--- config.mk ---
export PLATFORM = asap7
export DESIGN_NAME = mem_stage
export DESIGN_NICKNAME = d
export VERILOG_FILES = /design/src/rtl/mem_stage.sv
export SDC_FILE = /design/constraint.sdc
export NUM_CORES = 1
export LEC_CHECK = 0
export ABC_AREA = 0
export CAP_MARGIN = 20
export CORE_MARGIN = 2
export CORE_UTILIZATION = 50
export CORNER = WC
export CTS_BUF_LIST = BUFx2_ASAP7_75t_R
export DETAILED_ROUTE_END_ITERATION = 8
export DONT_BUFFER_PORTS = 1
export HOLD_SLACK_MARGIN = 3.0
export PLACE_DENSITY = 0.76
export SLEW_MARGIN = 20
export SYNTH_ARGS = -nofsm -noshare
export SYNTH_HDL_FRONTEND = slang
export SYNTH_SLANG_ARGS = --single-unit
--- constraint.sdc ---
# times in ps, capacitances in fF
create_clock -name clk -period 910 [get_ports clk]
set_input_delay 136.5 -clock clk [delete_from_list [all_inputs] [get_ports clk]]
set_output_delay 136.5 -clock clk [all_outputs]
set_load 1 [all_outputs]
--- src/rtl/mem_stage.sv ---
// MEM pipeline stage: word load/store over a request/grant + strobe/ready bus,
// alignment check, optional bus-wait timeout, and the MEM pipeline register.
module mem_stage #(
  parameter int WAIT_TIMEOUT = 0
) (
  input  logic        clk,
  input  logic        reset,
  input  logic        stall,
  input  logic        flush,
  input  logic [29:0] ex_pc,
  input  logic        ex_en_,
  input  logic        ex_br_flag,
  input  logic [1:0]  ex_mem_op,
  input  logic [31:0] ex_mem_wr_data,
  input  logic [1:0]  ex_ctrl_op,
  input  logic [4:0]  ex_dst_addr,
  input  logic        ex_gpr_we_,
  input  logic [2:0]  ex_exp_code,
  input  logic [31:0] ex_out,
  input  logic [31:0] bus_rd_data,
  input  logic        bus_rdy_,
  input  logic        bus_grnt_,
  output logic        bus_req_,
  output logic [29:0] bus_addr,
  output logic        bus_as_,
  output logic        bus_rw,
  output logic [31:0] bus_wr_data,
  output logic        mem_busy,
  output logic [31:0] mem_fwd_data,
  output logic [29:0] mem_pc,
  output logic        mem_en_,
  output logic        mem_br_flag,
  output logic [1:0]  mem_ctrl_op,
  output logic [4:0]  mem_dst_addr,
  output logic        mem_gpr_we_,
  output logic [2:0]  mem_exp_code,
  output logic [31:0] mem_out
);

  // state  | meaning
  // IDLE   | no access in flight; issues request when EX holds an aligned LDW/STW
  // REQ    | bus requested, waiting for grant
  // ACCESS | strobe asserted, waiting for ready (or timeout)
  // DONE   | access finished under stall; result held so the instruction is not re-issued
  typedef enum logic [1:0] {IDLE, REQ, ACCESS, DONE} state_t;

  localparam logic [1:0] OP_LDW = 2'b01;
  localparam logic [1:0] OP_STW = 2'b10;
  localparam logic [2:0] EXP_MISS_ALIGN = 3'd2;
  localparam logic [2:0] EXP_BUS_ERR    = 3'd3;
  localparam int TW = 16;
  localparam logic [TW-1:0] TMR_LOAD = (WAIT_TIMEOUT > 0) ? TW'(WAIT_TIMEOUT - 1) : '0;

  state_t        state, state_nxt;
  logic [31:0]   rd_buf;
  logic          err_buf;
  logic [TW-1:0] tmr;
  logic          flush_pend;

  logic        is_mem, is_load, misalign, need, timeout, acc_rdy, bus_err, hold;
  logic [2:0]  exp_nxt;

  assign is_mem   = ~ex_en_ & (ex_mem_op == OP_LDW || ex_mem_op == OP_STW);
  assign is_load  = (ex_mem_op == OP_LDW);
  assign misalign = is_mem & (ex_out[1:0] != 2'b00);
  // reset gating keeps strobes released while reset is held
  assign need     = is_mem & (ex_exp_code == 3'd0) & (ex_out[1:0] == 2'b00) & ~reset;
  assign acc_rdy  = ~bus_rdy_;
  assign timeout  = (WAIT_TIMEOUT > 0) && (tmr == '0) && bus_rdy_;

  always_comb begin
    state_nxt    = state;
    bus_req_     = 1'b1;
    bus_as_      = 1'b1;
    bus_rw       = 1'b1;
    bus_addr     = '0;
    bus_wr_data  = '0;
    mem_busy     = 1'b0;
    bus_err      = 1'b0;
    mem_fwd_data = ex_out;
    case (state)
      IDLE: begin
        if (need) begin
          bus_req_  = 1'b0;
          mem_busy  = 1'b1;
          state_nxt = bus_grnt_ ? REQ : ACCESS;
        end
      end
      REQ: begin
        bus_req_ = 1'b0;
        mem_busy = 1'b1;
        if (!bus_grnt_) state_nxt = ACCESS;
      end
      ACCESS: begin
        bus_req_    = 1'b0;
        bus_as_     = 1'b0;
        bus_addr    = ex_out[31:2];
        bus_rw      = is_load;
        bus_wr_data = ex_mem_wr_data;
        if (acc_rdy) begin
          if (is_load) mem_fwd_data = bus_rd_data;
          state_nxt = stall ? DONE : IDLE;
        end else if (timeout) begin
          bus_err   = 1'b1;
          state_nxt = stall ? DONE : IDLE;
        end else begin
          mem_busy = 1'b1;
        end
      end
      DONE: begin
        bus_err = err_buf;
        if (is_load && !err_buf) mem_fwd_data = rd_buf;
        if (!stall) state_nxt = IDLE;
      end
      default: state_nxt = IDLE;
    endcase
  end

  always_comb begin
    exp_nxt = 3'd0;
    if (ex_exp_code != 3'd0) exp_nxt = ex_exp_code;
    else if (misalign)       exp_nxt = EXP_MISS_ALIGN;
    else if (bus_err)        exp_nxt = EXP_BUS_ERR;
  end

  assign hold = stall | mem_busy;

  always_ff @(posedge clk) begin
    if (reset) begin
      state      <= IDLE;
      rd_buf     <= '0;
      err_buf    <= 1'b0;
      tmr        <= '0;
      flush_pend <= 1'b0;
    end else begin
      state <= state_nxt;
      if (state != ACCESS && state_nxt == ACCESS) tmr <= TMR_LOAD;
      else if (state == ACCESS)                   tmr <= tmr - 1'b1;
      if (state == ACCESS) begin
        if (acc_rdy) rd_buf <= bus_rd_data;
        err_buf <= bus_err;
      end
      // a flush that lands while the bus cycle is still running is remembered
      if (!hold)                            flush_pend <= 1'b0;
      else if (flush && mem_busy && !stall) flush_pend <= 1'b1;
    end
  end

  always_ff @(posedge clk) begin
    if (reset || (!hold && (flush || flush_pend))) begin
      mem_pc       <= '0;
      mem_en_      <= 1'b1;
      mem_br_flag  <= 1'b0;
      mem_ctrl_op  <= '0;
      mem_dst_addr <= '0;
      mem_gpr_we_  <= 1'b1;
      mem_exp_code <= '0;
      mem_out      <= '0;
    end else if (!hold) begin
      mem_pc       <= ex_pc;
      mem_en_      <= ex_en_;
      mem_br_flag  <= ex_br_flag;
      mem_ctrl_op  <= ex_ctrl_op;
      mem_dst_addr <= ex_dst_addr;
      mem_gpr_we_  <= ex_gpr_we_ | (misalign && ex_exp_code == 3'd0) | bus_err;
      mem_exp_code <= exp_nxt;
      mem_out      <= mem_fwd_data;
    end
  end

endmodule

### Word-level counts from Yosys, hierarchy flattened

Cells that the tools add are included.

* register bits after elaboration: 111
* bits of input ports: 147
* output and inout port bits: 173
* logic and storage cells: 77

* equal/unequal tests: 9
* mux-type cells: 24
* bitwise gates (word level): 12
* reduce and logical (&&, ||, !) cells: 20

Operators by type and width (count)
* $mux 32: 4
* $pmux 32 s2: 1
* $mux 30: 1
* $mux 2: 8
* $ne 2x2->1 const B: 4
* $pmux 2 s4: 1
* $eq 2x2->1 const B: 3
* $mux 1: 6
* $and 1x1->1: 5
* $logic_and 1x1->1: 5
* $eq 2x1->1 const B: 2
* $logic_not 2->1: 2
* $not 1->1: 4
* $reduce_and 4->1: 1
* $reduce_or 2->1: 2
* $logic_not 1->1: 3
* $logic_not 3->1: 1
* $logic_or 1x1->1: 3
* $mux 3: 1
* $or 1x1->1: 3
* $pmux 1 s3: 1
* $reduce_bool 3->1: 1
* $pmux 1 s2: 1
* $reduce_and 2->1: 1
* $reduce_bool 2->1: 1

### Longest topological paths before layout

Gate-level depths: netlist of run 1.

* depth in word-level cells: 12
* depth in mapped cells: 9
* depth with buffers taken out: 5

### Worst setup path before layout of run 1

No wires, ideal clock.

* path kind: input to output
* from: input ex_mem_op[1]
* to: output mem_fwd_data[11]
* arrival time: 371.2 ps
* data required time: 773.5 ps
* slack: 402.3 ps
* cell stages on the path: 6
* path buffers: 2
* path through: INVx1 -> AND5x2 -> NOR2x2 -> BUFx6f -> AO221x1 -> BUFx2

* word-level cells in the longest chain between the ends: 4
* elaborated cells on any way between the ends: 6
* classes of those cells: eq/ne (1); mux (4); reduce/logical (1)

RTL lines
* start: declaration: RTL line 13 `input logic [1:0] ex_mem_op,`
* $eq 2x1->1 (*): RTL line 64 `assign is_load = (ex_mem_op == OP_LDW);`
* $mux 32 / $logic_and 1x1->1 (equally long branches): RTL line 101, 112
* $mux 32 (on tied branches): RTL line 100, 112
* $pmux 32 s2 (*): RTL line 81 `case (state)`
* end: declaration: RTL line 29 `output logic [31:0] mem_fwd_data,`

Mark *: on every way between the ends. The rest lies on a longest branch, timed or not.

### Worst setup path after layout of run 1

* from: register state[1]
* to: output mem_fwd_data[2]

* word-level cells in the longest chain between the ends: 2
* elaborated cells on any way between the ends: 3
* classes of those cells: eq/ne (2); mux (1)

RTL lines
* start: declaration: RTL line 54 `state_t state, state_nxt;`
* start signal: assignment: RTL line 136 `state <= state_nxt;`
* $eq 2x2->1: RTL line 81
* $pmux 32 s2 (*): RTL line 81

Marked as above.

==> results.md, run 1 <==
* RSZ-0062 raised after global routing: false
* Final Hold Viols at 0
* Synth top area share at 35.3%
* Setup TNS at 0 ps
* Length of the first detailed-routing pass in iterations at 4
* CTS clk-pin slew, worst paths at 82 ps
* Top cell type by total area after synthesis: DFFHQNx1
* Vias in the first global route at 5767
* Endpoints failing setup at 0
* Cts bufs inserted at 9
* Synth area leaders: DFFHQNx1 (35%), AND3x1 (11%), BUFx2 (7.4%), AO221x1 (5.1%), OA21x2 (4.9%)
* First-pass GRT wire length at 3560 µm
* DRC viols at 0
* IO Pins at 320
* Crit path required time at 774 ps
* Postcts setup bufs at 0
* Routability cong. at 0.586
* Final max-slew violation count at 0
* Slew @ Worst Pin at 220 ps
* Total global routing overflow at 0
* Vias per cell at 8.77
* Die width at 17.6 µm
* CTS Sinks at 111
* Fmax at 1.16 GHz
* P per Cell Area at 2330 nW/µm²
* Die Span Y at 17.6 µm
* Area growth from synthesis to layout at -8.92%
* Setup Skew at 11.9 ps
* Status: completed
* Floorplan core area at 178 µm²
* Crit share post-route at 94.6%
* Root Driver: BUFx2
* Rel. slew slack at 31.2%
* R2R depth at 7
* Syn Std Cell Area at 91.8 µm²
* Synth Instances at 751
* Critical path arrival at 725 ps
* CP Capture Type: output pin
* Avg Synthesized Cell Area at 0.122 µm²
* Leak pwr at 1040 nW
* Worst vdd rail ir drop at 0.000688 V
* # H-tree levels at 3
* Post-place setup slack at 169 ps
* Async set-reset flop share out of synthesis at 0%
* Largest net degree at the start of global routing at 67
* Crit-path max FO at 34
* Final Util at 47.0%
* Hold Crit Depth at 2
* Synth Register Bits at 111
* IO Port Bufs at 0
* Fillcell total at 880
* Main flop type after synthesis: DFFHQNx1
* Maxcap violations at 0
* Wire length per cell at 3.56 µm
* Setup CP Type: flip-flop to output pin
* Antenna Violating Nets Remaining at 0
* Share of layout cells above drive strength 1 at 27.5%
* Net count after synthesis at 898
* CTS Buffer Depth at 2
* Hold Crit Class: primary input to flip-flop
* Most common cell in the netlist: AND3x1
* Worst Setup Start Kind: flip-flop
* HPWL Detailed at 1980 µm
* Min setup slack post-route at 48.8 ps
* Post-route cell area at 83.6 µm²
* Final #Nets at 771
* Register area share after synthesis at 35.3%
* Synth cell count leaders: AND3x1 (112), DFFHQNx1 (111), BUFx2 (93)
* Placement row count at 49
* Unique masters post-synth at 29
* Minimum clock period at 861 ps
* Synth Warn # at 1
* Worst skew pair latency at 110 ps
* Initial DRC Count at 203
* Placed cell area at 80.9 µm²
* Total number of vias at 6377
* WL final at 2590 µm
* Die area at 308 µm²
* # diodes at 0
* Initial Utilization at 51.6%
* Total track usage at 9.41%
* TritonCTS clock tree: built
==> report_power, final <==
part / internal [mW] / switching, mW / total (mW)
registers: 0.119 / 0.00143 / 0.121
logic: 0.0102 / 0.0141 / 0.0250
clock network: 0.0119 / 0.0372 / 0.0492
total: 0.141 / 0.0527 / 0.195
==> metal layers <==
metal	global-route usage, %	wire, µm	share of wire, %
M3	16.5	1040	40
M7	0	0	0
M2	17.4	764	29
M4	8.17	542	21
M6	0	0	0
M5	4.80	245	9.5
==> registers in the layout, summed over array words and instances (netlist names) <==
| register | count |
|---|---|
| mem_out | 32 |
| rd_buf | 32 |
| mem_pc | 30 |
| mem_dst_addr | 5 |
| mem_exp_code | 3 |
| mem_ctrl_op | 2 |
| state | 2 |
| err_buf | 1 |
| flush_pend | 1 |
| mem_br_flag | 1 |
| mem_en_ | 1 |
| mem_gpr_we_ | 1 |
==> timing repair <==
action	in CTS	in global routing
endpoints found under the setup margin	0	32
endpoints found under the hold margin	1	2
resized for setup	0	1
hold buffers	1	1
==> final timing paths <==
path	start	endpoint	slack, ps
max	state[1]	mem_fwd_data[2]	49
min	reset	flush_pend	19
max reg2reg	state[0]	mem_pc[18]	223
min reg2reg	mem_gpr_we_	mem_gpr_we_	106
==> layout by cell type, fill, tap and decap left out, drive strengths merged <==
| cell | n |
|---|---|
| AND3 | 112 |
| DFFHQN | 111 |
| INV | 92 |
| OA21 | 44 |
| AND2 | 44 |
| NOR2 | 39 |
| NAND2 | 37 |
| OA211 | 34 |
| AO221 | 32 |
| BUF | 26 |
| AO32 | 25 |
| AO31 | 8 |
| OR3 | 7 |
| AO21 | 5 |
| OR5 | 3 |
| OR2 | 2 |
| OAI21 | 2 |
| AND5 | 1 |
| AND4 | 1 |
| XNOR2 | 1 |
| OR4 | 1 |
| OA31 | 1 |
| AOI211 | 1 |
==> metrics by stage <==
step	total power, mW	hold slack, ps	instances
after CTS	0.195	10.8	719
final	0.195	18.9	727
after global routing	0.201	5.60	727
after floorplan	0.154	99.3	751
after detailed placement	0.149	106	702
after global placement	0.149	104	702
==> area by class of cell <==
cell class | instances | area [µm²] | share of cell area (%)
Multi-Input combinational cell | 400 | 41.3 | 49.4
Sequential cell | 111 | 32.4 | 38.7
Inverter | 87 | 3.85 | 4.60
Tap cell | 98 | 2.86 | 3.42
Timing Repair Buffer | 15 | 1.98 | 2.37
Clock buffer | 11 | 0.802 | 0.959
Clock inverter | 5 | 0.423 | 0.506
==> critical path: stages (launching register included) <==
cell and delay (ps):
DFFHQNx1 151, INVx2 103, AND5x2 159, NOR2x2 103, AO221x1 77
==> logic make-up after synthesis <==
| logic type | Yosys count | share of synthesized area [%] |
|---|---|---|
| simple gates | 246 | 24.0 |
| xor+xnor | 1 | 0.175 |
| flops | 111 | 35.3 |
| compound gates | 152 | 20.7 |
| buf+inv | 241 | 19.9 |
No activity file was read; power rests on OpenSTA's default activity.
==> run 2: changes to the inputs <==
CORE_ASPECT_RATIO = 1.75   (was unset)
==> run 2 against run 1 <==
Die area grew 1.4%. Setup slack gained 9.9 ps. Power shrank 0.31%. Critical endpoint is now mem_fwd_data[11]. Fmax grew 1.2%. Non-clock buffer count shrank 7. Hold slack lost 1.8 ps. Design area shrank 0.35%. Sequential power is essentially flat. Clock power is essentially flat. Global-route usage shrank 0.17 points. Core utilization shrank 0.24 points. Wire length shrank 1.6%.
==> results.md, run 2 (synthesis gave the netlist of run 1 again) <==
* Fmax at 1.17 GHz (was 1.16 GHz)
* Fillcell total at 830 (was 880)
* Crit-path max FO at 33 (was 34)
* Area growth from synthesis to layout at -9.24% (was -8.92%)
* WL final at 2550 µm (was 2590 µm)
* Post_cts resized at 0 (unchanged)
* Rel. slew slack at 24.9% (was 31.2%)
* Crit share post-route at 93.6% (was 94.6%)
* DRC viols at 0 (unchanged)
* Leak pwr at 998 nW (was 1040 nW)
* CTS clk-pin slew, worst paths at 81 ps (was 82 ps)
* Total global routing overflow at 0 (unchanged)
* # H-tree levels at 3 (unchanged)
* First-pass GRT wire length at 3580 µm (was 3560 µm)
* RSZ-0062 raised after global routing: false (unchanged)
* CTS Buffer Depth at 2 (unchanged)
* Length of the first detailed-routing pass in iterations at 4 (unchanged)
* Worst Setup Start Kind: flip-flop (unchanged)
* Final #Nets at 763 (was 771)
* Worst skew pair latency at 110 ps (about the same)
* Setup Skew at 10.8 ps (was 11.9 ps)
* Slew @ Worst Pin at 240 ps (was 220 ps)
* Root Driver: BUFx2 (unchanged)
* Hold Crit Class: primary input to flip-flop (unchanged)
* Commonest non-fill, non-tap cell in the layout: AND3x1 (unchanged)
* Cts bufs inserted at 9 (unchanged)
* Floorplan core area at 178 µm² (about the same)
* Routed wl M3 at 1080 µm (was 1040 µm)
* P per Cell Area at 2330 nW/µm² (about the same)
* Share of layout cells above drive strength 1 at 26.5% (was 27.5%)
* Largest net degree at the start of global routing at 78 (was 67)
* Die width at 14.2 µm (was 17.6 µm)
* CP Capture Type: output pin (unchanged)
* Routed wl M4 at 510 µm (was 542 µm)
* # diodes at 0 (unchanged)
* Minimum clock period at 851 ps (was 861 ps)
* Min setup slack post-route at 58.6 ps (was 48.8 ps)
* Hold_ws at 17.0 ps (was 18.9 ps)
* CTS Sinks at 111 (unchanged)
* Status: completed (unchanged)
* Final Util at 46.8% (was 47.0%)
* HPWL Detailed at 1990 µm (was 1980 µm)
* Most frequent cells in the layout: AND3x1 (112), DFFHQNx1 (110), INVx1 (85), OA21x2 (44), AND2x2 (43) (unchanged)
* Endpoints failing setup at 0 (unchanged)
* Antenna Violating Nets Remaining at 0 (unchanged)
* Biggest regs: mem_out: 32 flops, rd_buf: 32 flops, mem_pc: 30 flops (unchanged)
* Routed length on M2 at 694 µm (was 764 µm)
* Maxcap violations at 0 (unchanged)
* Routability cong. at 0.612 (was 0.586)
* IO Pins at 320 (unchanged)
* TritonCTS clock tree: built (unchanged)
* Wire length per cell at 3.40 µm (was 3.56 µm)
* IO Port Bufs at 0 (unchanged)
* Setup TNS at 0 ps (unchanged)
* Final max-slew violation count at 0 (unchanged)
* Setup CP Type: flip-flop to output pin (unchanged)
* Worst vdd rail ir drop at 0.00109 V (was 0.000688 V)
* Initial DRC Count at 204 (was 203)
* Die area at 312 µm² (was 308 µm²)
* Final Hold Viols at 0 (unchanged)
* Total track usage at 9.24% (was 9.41%)
* R2R depth at 5 (was 7)
* Crit path required time at 774 ps (about the same)
* Total number of vias at 6286 (was 6377)
* Vias in the first global route at 5782 (was 5767)
* Post-place setup slack at 198 ps (was 169 ps)
* Hold Crit Depth at 1 (was 2)
* Vias per cell at 8.38 (was 8.77)
* Initial Utilization at 51.5% (was 51.6%)
* Die Span Y at 21.9 µm (was 17.6 µm)
* Critical path arrival at 715 ps (was 725 ps)
* Placement row count at 65 (was 49)
-- run 2: cell count changes in the layout (fill, tap and decap cells not counted), moves of 2 or more --
cell	change
BUFx10	-2
BUFx12f	-2
BUFx2	-3
BUFx4f	-2
BUFx5	+2
-- run 2: repair_timing --
action / in CTS / in global routing
hold buffers: 1 / 0
setup buffers: 0 / 0
endpoints found under the hold margin: 1 / 0
-- run 2: where the power goes --
part           total [mW]  internal (mW)  switching (mW)  leakage (nW)
Clock              0.0495         0.0112          0.0382          17.7
Sequential          0.121          0.119         0.00140           289
Combinational      0.0241        0.00945          0.0139           691
Total               0.194          0.140          0.0535           998
-- run 2: path summary, 6_finish.rpt --
check,endpoint,slack [ps],from
max,mem_fwd_data[11],59,state[1]
min,mem_gpr_we_,17,reset
max reg2reg,mem_out[6],260,state[1]
min reg2reg,mem_gpr_we_,104,mem_gpr_we_
-- run 2: layout make-up --
class	count	area, µm²	area share, %
flip-flops and latches	111	32.4	38.9
clock buffers	9	0.656	0.787
multi-input cells	399	41.2	49.4
well taps	130	3.79	4.55
inverters	87	3.85	4.62
clock inverters	6	0.729	0.875
repair buffers	8	0.744	0.892
-- run 2: worst max-delay path: stages, from the launching register on --
cell      delay (ps)
DFFHQNx1         152
INVx2             85
AND5x2           136
NOR2x2           125
AO221x1           90
-- run 2: stage by stage --
step | std cells | area [µm²] | power [mW]
final | 750 | 83.3 | 0.194
after global routing | 750 | 83.3 | 0.200
after CTS | 750 | 83.3 | 0.196
after detailed placement | 734 | 81.8 | 0.149
after global placement | 734 | 81.8 | 0.149
after floorplan | 751 | 91.8 | 0.154
-- run 2: metal layers --
metal,vias up,part of all wire (%),track usage (%)
M1,2189,-,-
M5,2,10,5.57
M3,677,42,16.6
M2,3184,27,15.8
M4,234,20,8.11
M6,0,0,0
M7,-,0,0
==> run 3: changes to the inputs <==
CORE_MARGIN = unset   (was 2)
RECOVER_POWER = 100   (was unset)
==> run 3 against run 2 <==
The run now ends with slew limit unresolved. Wire length down 11%. Register-to-register slack got worse by 12 ps. Design area up 1.0%. Critical endpoint is now mem_fwd_data[31]. Largest power group unchanged.
==> results.md, run 3 (synthesis gave the netlist of run 1 again) <==
* Rel. slew slack at -40.7% (was 24.9%)
* Area growth from synthesis to layout at -8.29% (was -9.24%)
* Setup TNS at 0 ps (unchanged)
* Placement row count at 66 (was 65)
* Wire length per cell at 3.00 µm (was 3.40 µm)
* Root Driver: BUFx2 (unchanged)
* Die width at 12.2 µm (was 14.2 µm)
* Vias per cell at 8.16 (was 8.38)
* Length of the first detailed-routing pass in iterations at 4 (unchanged)
* First-pass GRT wire length at 3190 µm (was 3580 µm)
* P per Cell Area at 2320 nW/µm² (was 2330 nW/µm²)
* IO Pins at 320 (unchanged)
* R2R depth at 5 (unchanged)
* WL final at 2280 µm (was 2550 µm)
* Critical path arrival at 720 ps (was 715 ps)
* Crit-path max FO at 33 (unchanged)
* Cts bufs inserted at 9 (unchanged)
* Slew @ Worst Pin at 450 ps (was 240 ps)
* Routability cong. at 0.619 (was 0.612)
* Hold Crit Depth at 1 (unchanged)
* CTS Buffer Depth at 2 (unchanged)
* Die Span Y at 19.9 µm (was 21.9 µm)
* Final max-slew violation count at 65 (was 0)
* Setup Skew at 12.0 ps (was 10.8 ps)
* Worst Setup Start Kind: flip-flop (unchanged)
* DRC viols at 0 (unchanged)
* Post-route cell area at 84.2 µm² (was 83.3 µm²)
* Post_cts resized at 0 (unchanged)
* # diodes at 0 (unchanged)
* CP Capture Type: output pin (unchanged)
* Initial Utilization at 50.5% (was 51.5%)
* RSZ-0062 raised after global routing: false (unchanged)
* Worst skew pair latency at 109 ps (was 110 ps)
* Hold_ws at 18.0 ps (was 17.0 ps)
* TritonCTS clock tree: built (unchanged)
* # H-tree levels at 3 (unchanged)
* Floorplan core area at 182 µm² (was 178 µm²)
* Die area at 244 µm² (was 312 µm²)
* Total global routing overflow at 0 (unchanged)
* Crit. Startpoint: state[1] (unchanged)
* Crit path required time at 774 ps (about the same)
* Setup CP Type: flip-flop to output pin (unchanged)
* Vias in the first global route at 5871 (was 5782)
* Final Non-Filler Cells at 760 (was 750)
* Status: finished, violations left (was completed)
* Fmax at 1.17 GHz (about the same)
* Most frequent cells in the layout: AND3x1 (112), DFFHQNx1 (111), INVx1 (85), OA21x2 (44), AND2x2 (43) (was AND3x1 (112), DFFHQNx1 (110), INVx1 (85), OA21x2 (44), AND2x2 (43))
* Hold Crit Class: primary input to flip-flop (unchanged)
* Final #Nets at 770 (was 763)
* Leak pwr at 1010 nW (was 998 nW)
* CTS Sinks at 111 (unchanged)
* Endpoints failing setup at 0 (unchanged)
* Maxcap violations at 0 (unchanged)
* IO Port Bufs at 0 (unchanged)
* Final Hold Viols at 0 (unchanged)
* Initial DRC Count at 143 (was 204)
* Placed cell count at 740 (was 734)
* Commonest non-fill, non-tap cell in the layout: AND3x1 (unchanged)
* Total track usage at 10.5% (was 9.24%)
* Placed cell area at 82.6 µm² (was 81.8 µm²)
* Worst r2r src: state[1] (unchanged)
* CTS clk-pin slew, worst paths at 83 ps (was 81 ps)
* Biggest regs: mem_out: 32 flops, rd_buf: 32 flops, mem_pc: 30 flops (unchanged)
* HP Start: reset (unchanged)
* Antenna Violating Nets Remaining at 0 (unchanged)
* Minimum clock period at 856 ps (was 851 ps)
* Share of layout cells above drive strength 1 at 27.2% (was 26.5%)
* Largest net degree at the start of global routing at 65 (was 78)
* Crit share post-route at 94.1% (was 93.6%)
* HPWL Detailed at 1740 µm (was 1990 µm)
* Failing checks: slew limit
* Tot Pwr at 196 µW (was 194 µW)
* Total number of vias at 6203 (was 6286)
* Worst vdd rail ir drop at 0.000999 V (was 0.00109 V)
==> run 3: metrics by stage <==
| stage | setup WS, ps | utilization (%) |
|---|---|---|
| after floorplan | 402 | - |
| after global placement | 215 | 45.0 |
| after detailed placement | 191 | 45.4 |
| after CTS | 53.0 | 46.3 |
| after global routing | 21.6 | 46.3 |
| final | 53.8 | 46.3 |
==> run 3: final cells by class <==
class,instances,area [µm²]
Clock buffer,12,0.875
Timing Repair Buffer,15,1.52
Multi-Input combinational cell,399,41.2
Clock inverter,4,0.583
Fill cell,876,97.7
Sequential cell,111,32.4
Tap cell,132,3.85
Inverter,87,3.85
==> run 3: final timing paths <==
kind / slack, ps / endpoint
max reg2reg: 248 / mem_out[31]
max: 54 / mem_fwd_data[31]
min reg2reg: 105 / mem_out[30]
min: 18 / mem_gpr_we_
==> run 3: layer usage <==
metal  up-vias  global-route usage (%)  routed length, µm
M1        2204                       -                  -
M2        3118                    19.1                674
M3         669                    20.4               1020
M4         212                    6.91                380
M5           0                    5.29                202
M6           0                       0                  0
M7           -                       0                  0
==> run 3: power breakdown <==
part           internal (mW)  switching, mW
combinational         0.0101         0.0138
sequential             0.119        0.00138
clock                 0.0127         0.0376
==> run 3: timing repair <==
item | in CTS | in global routing
hold buffers | 1 | 1
setup endpoints to repair | 0 | 0
setup buffers | 0 | 0
endpoints found under the hold margin | 1 | 1
==> run 3: worst max-delay path: stages, from the launching register on <==
cell and delay [ps]:
DFFHQNx1 151, INVx2 84, AND5x2 136, NOR2x2 136, AO221x1 86
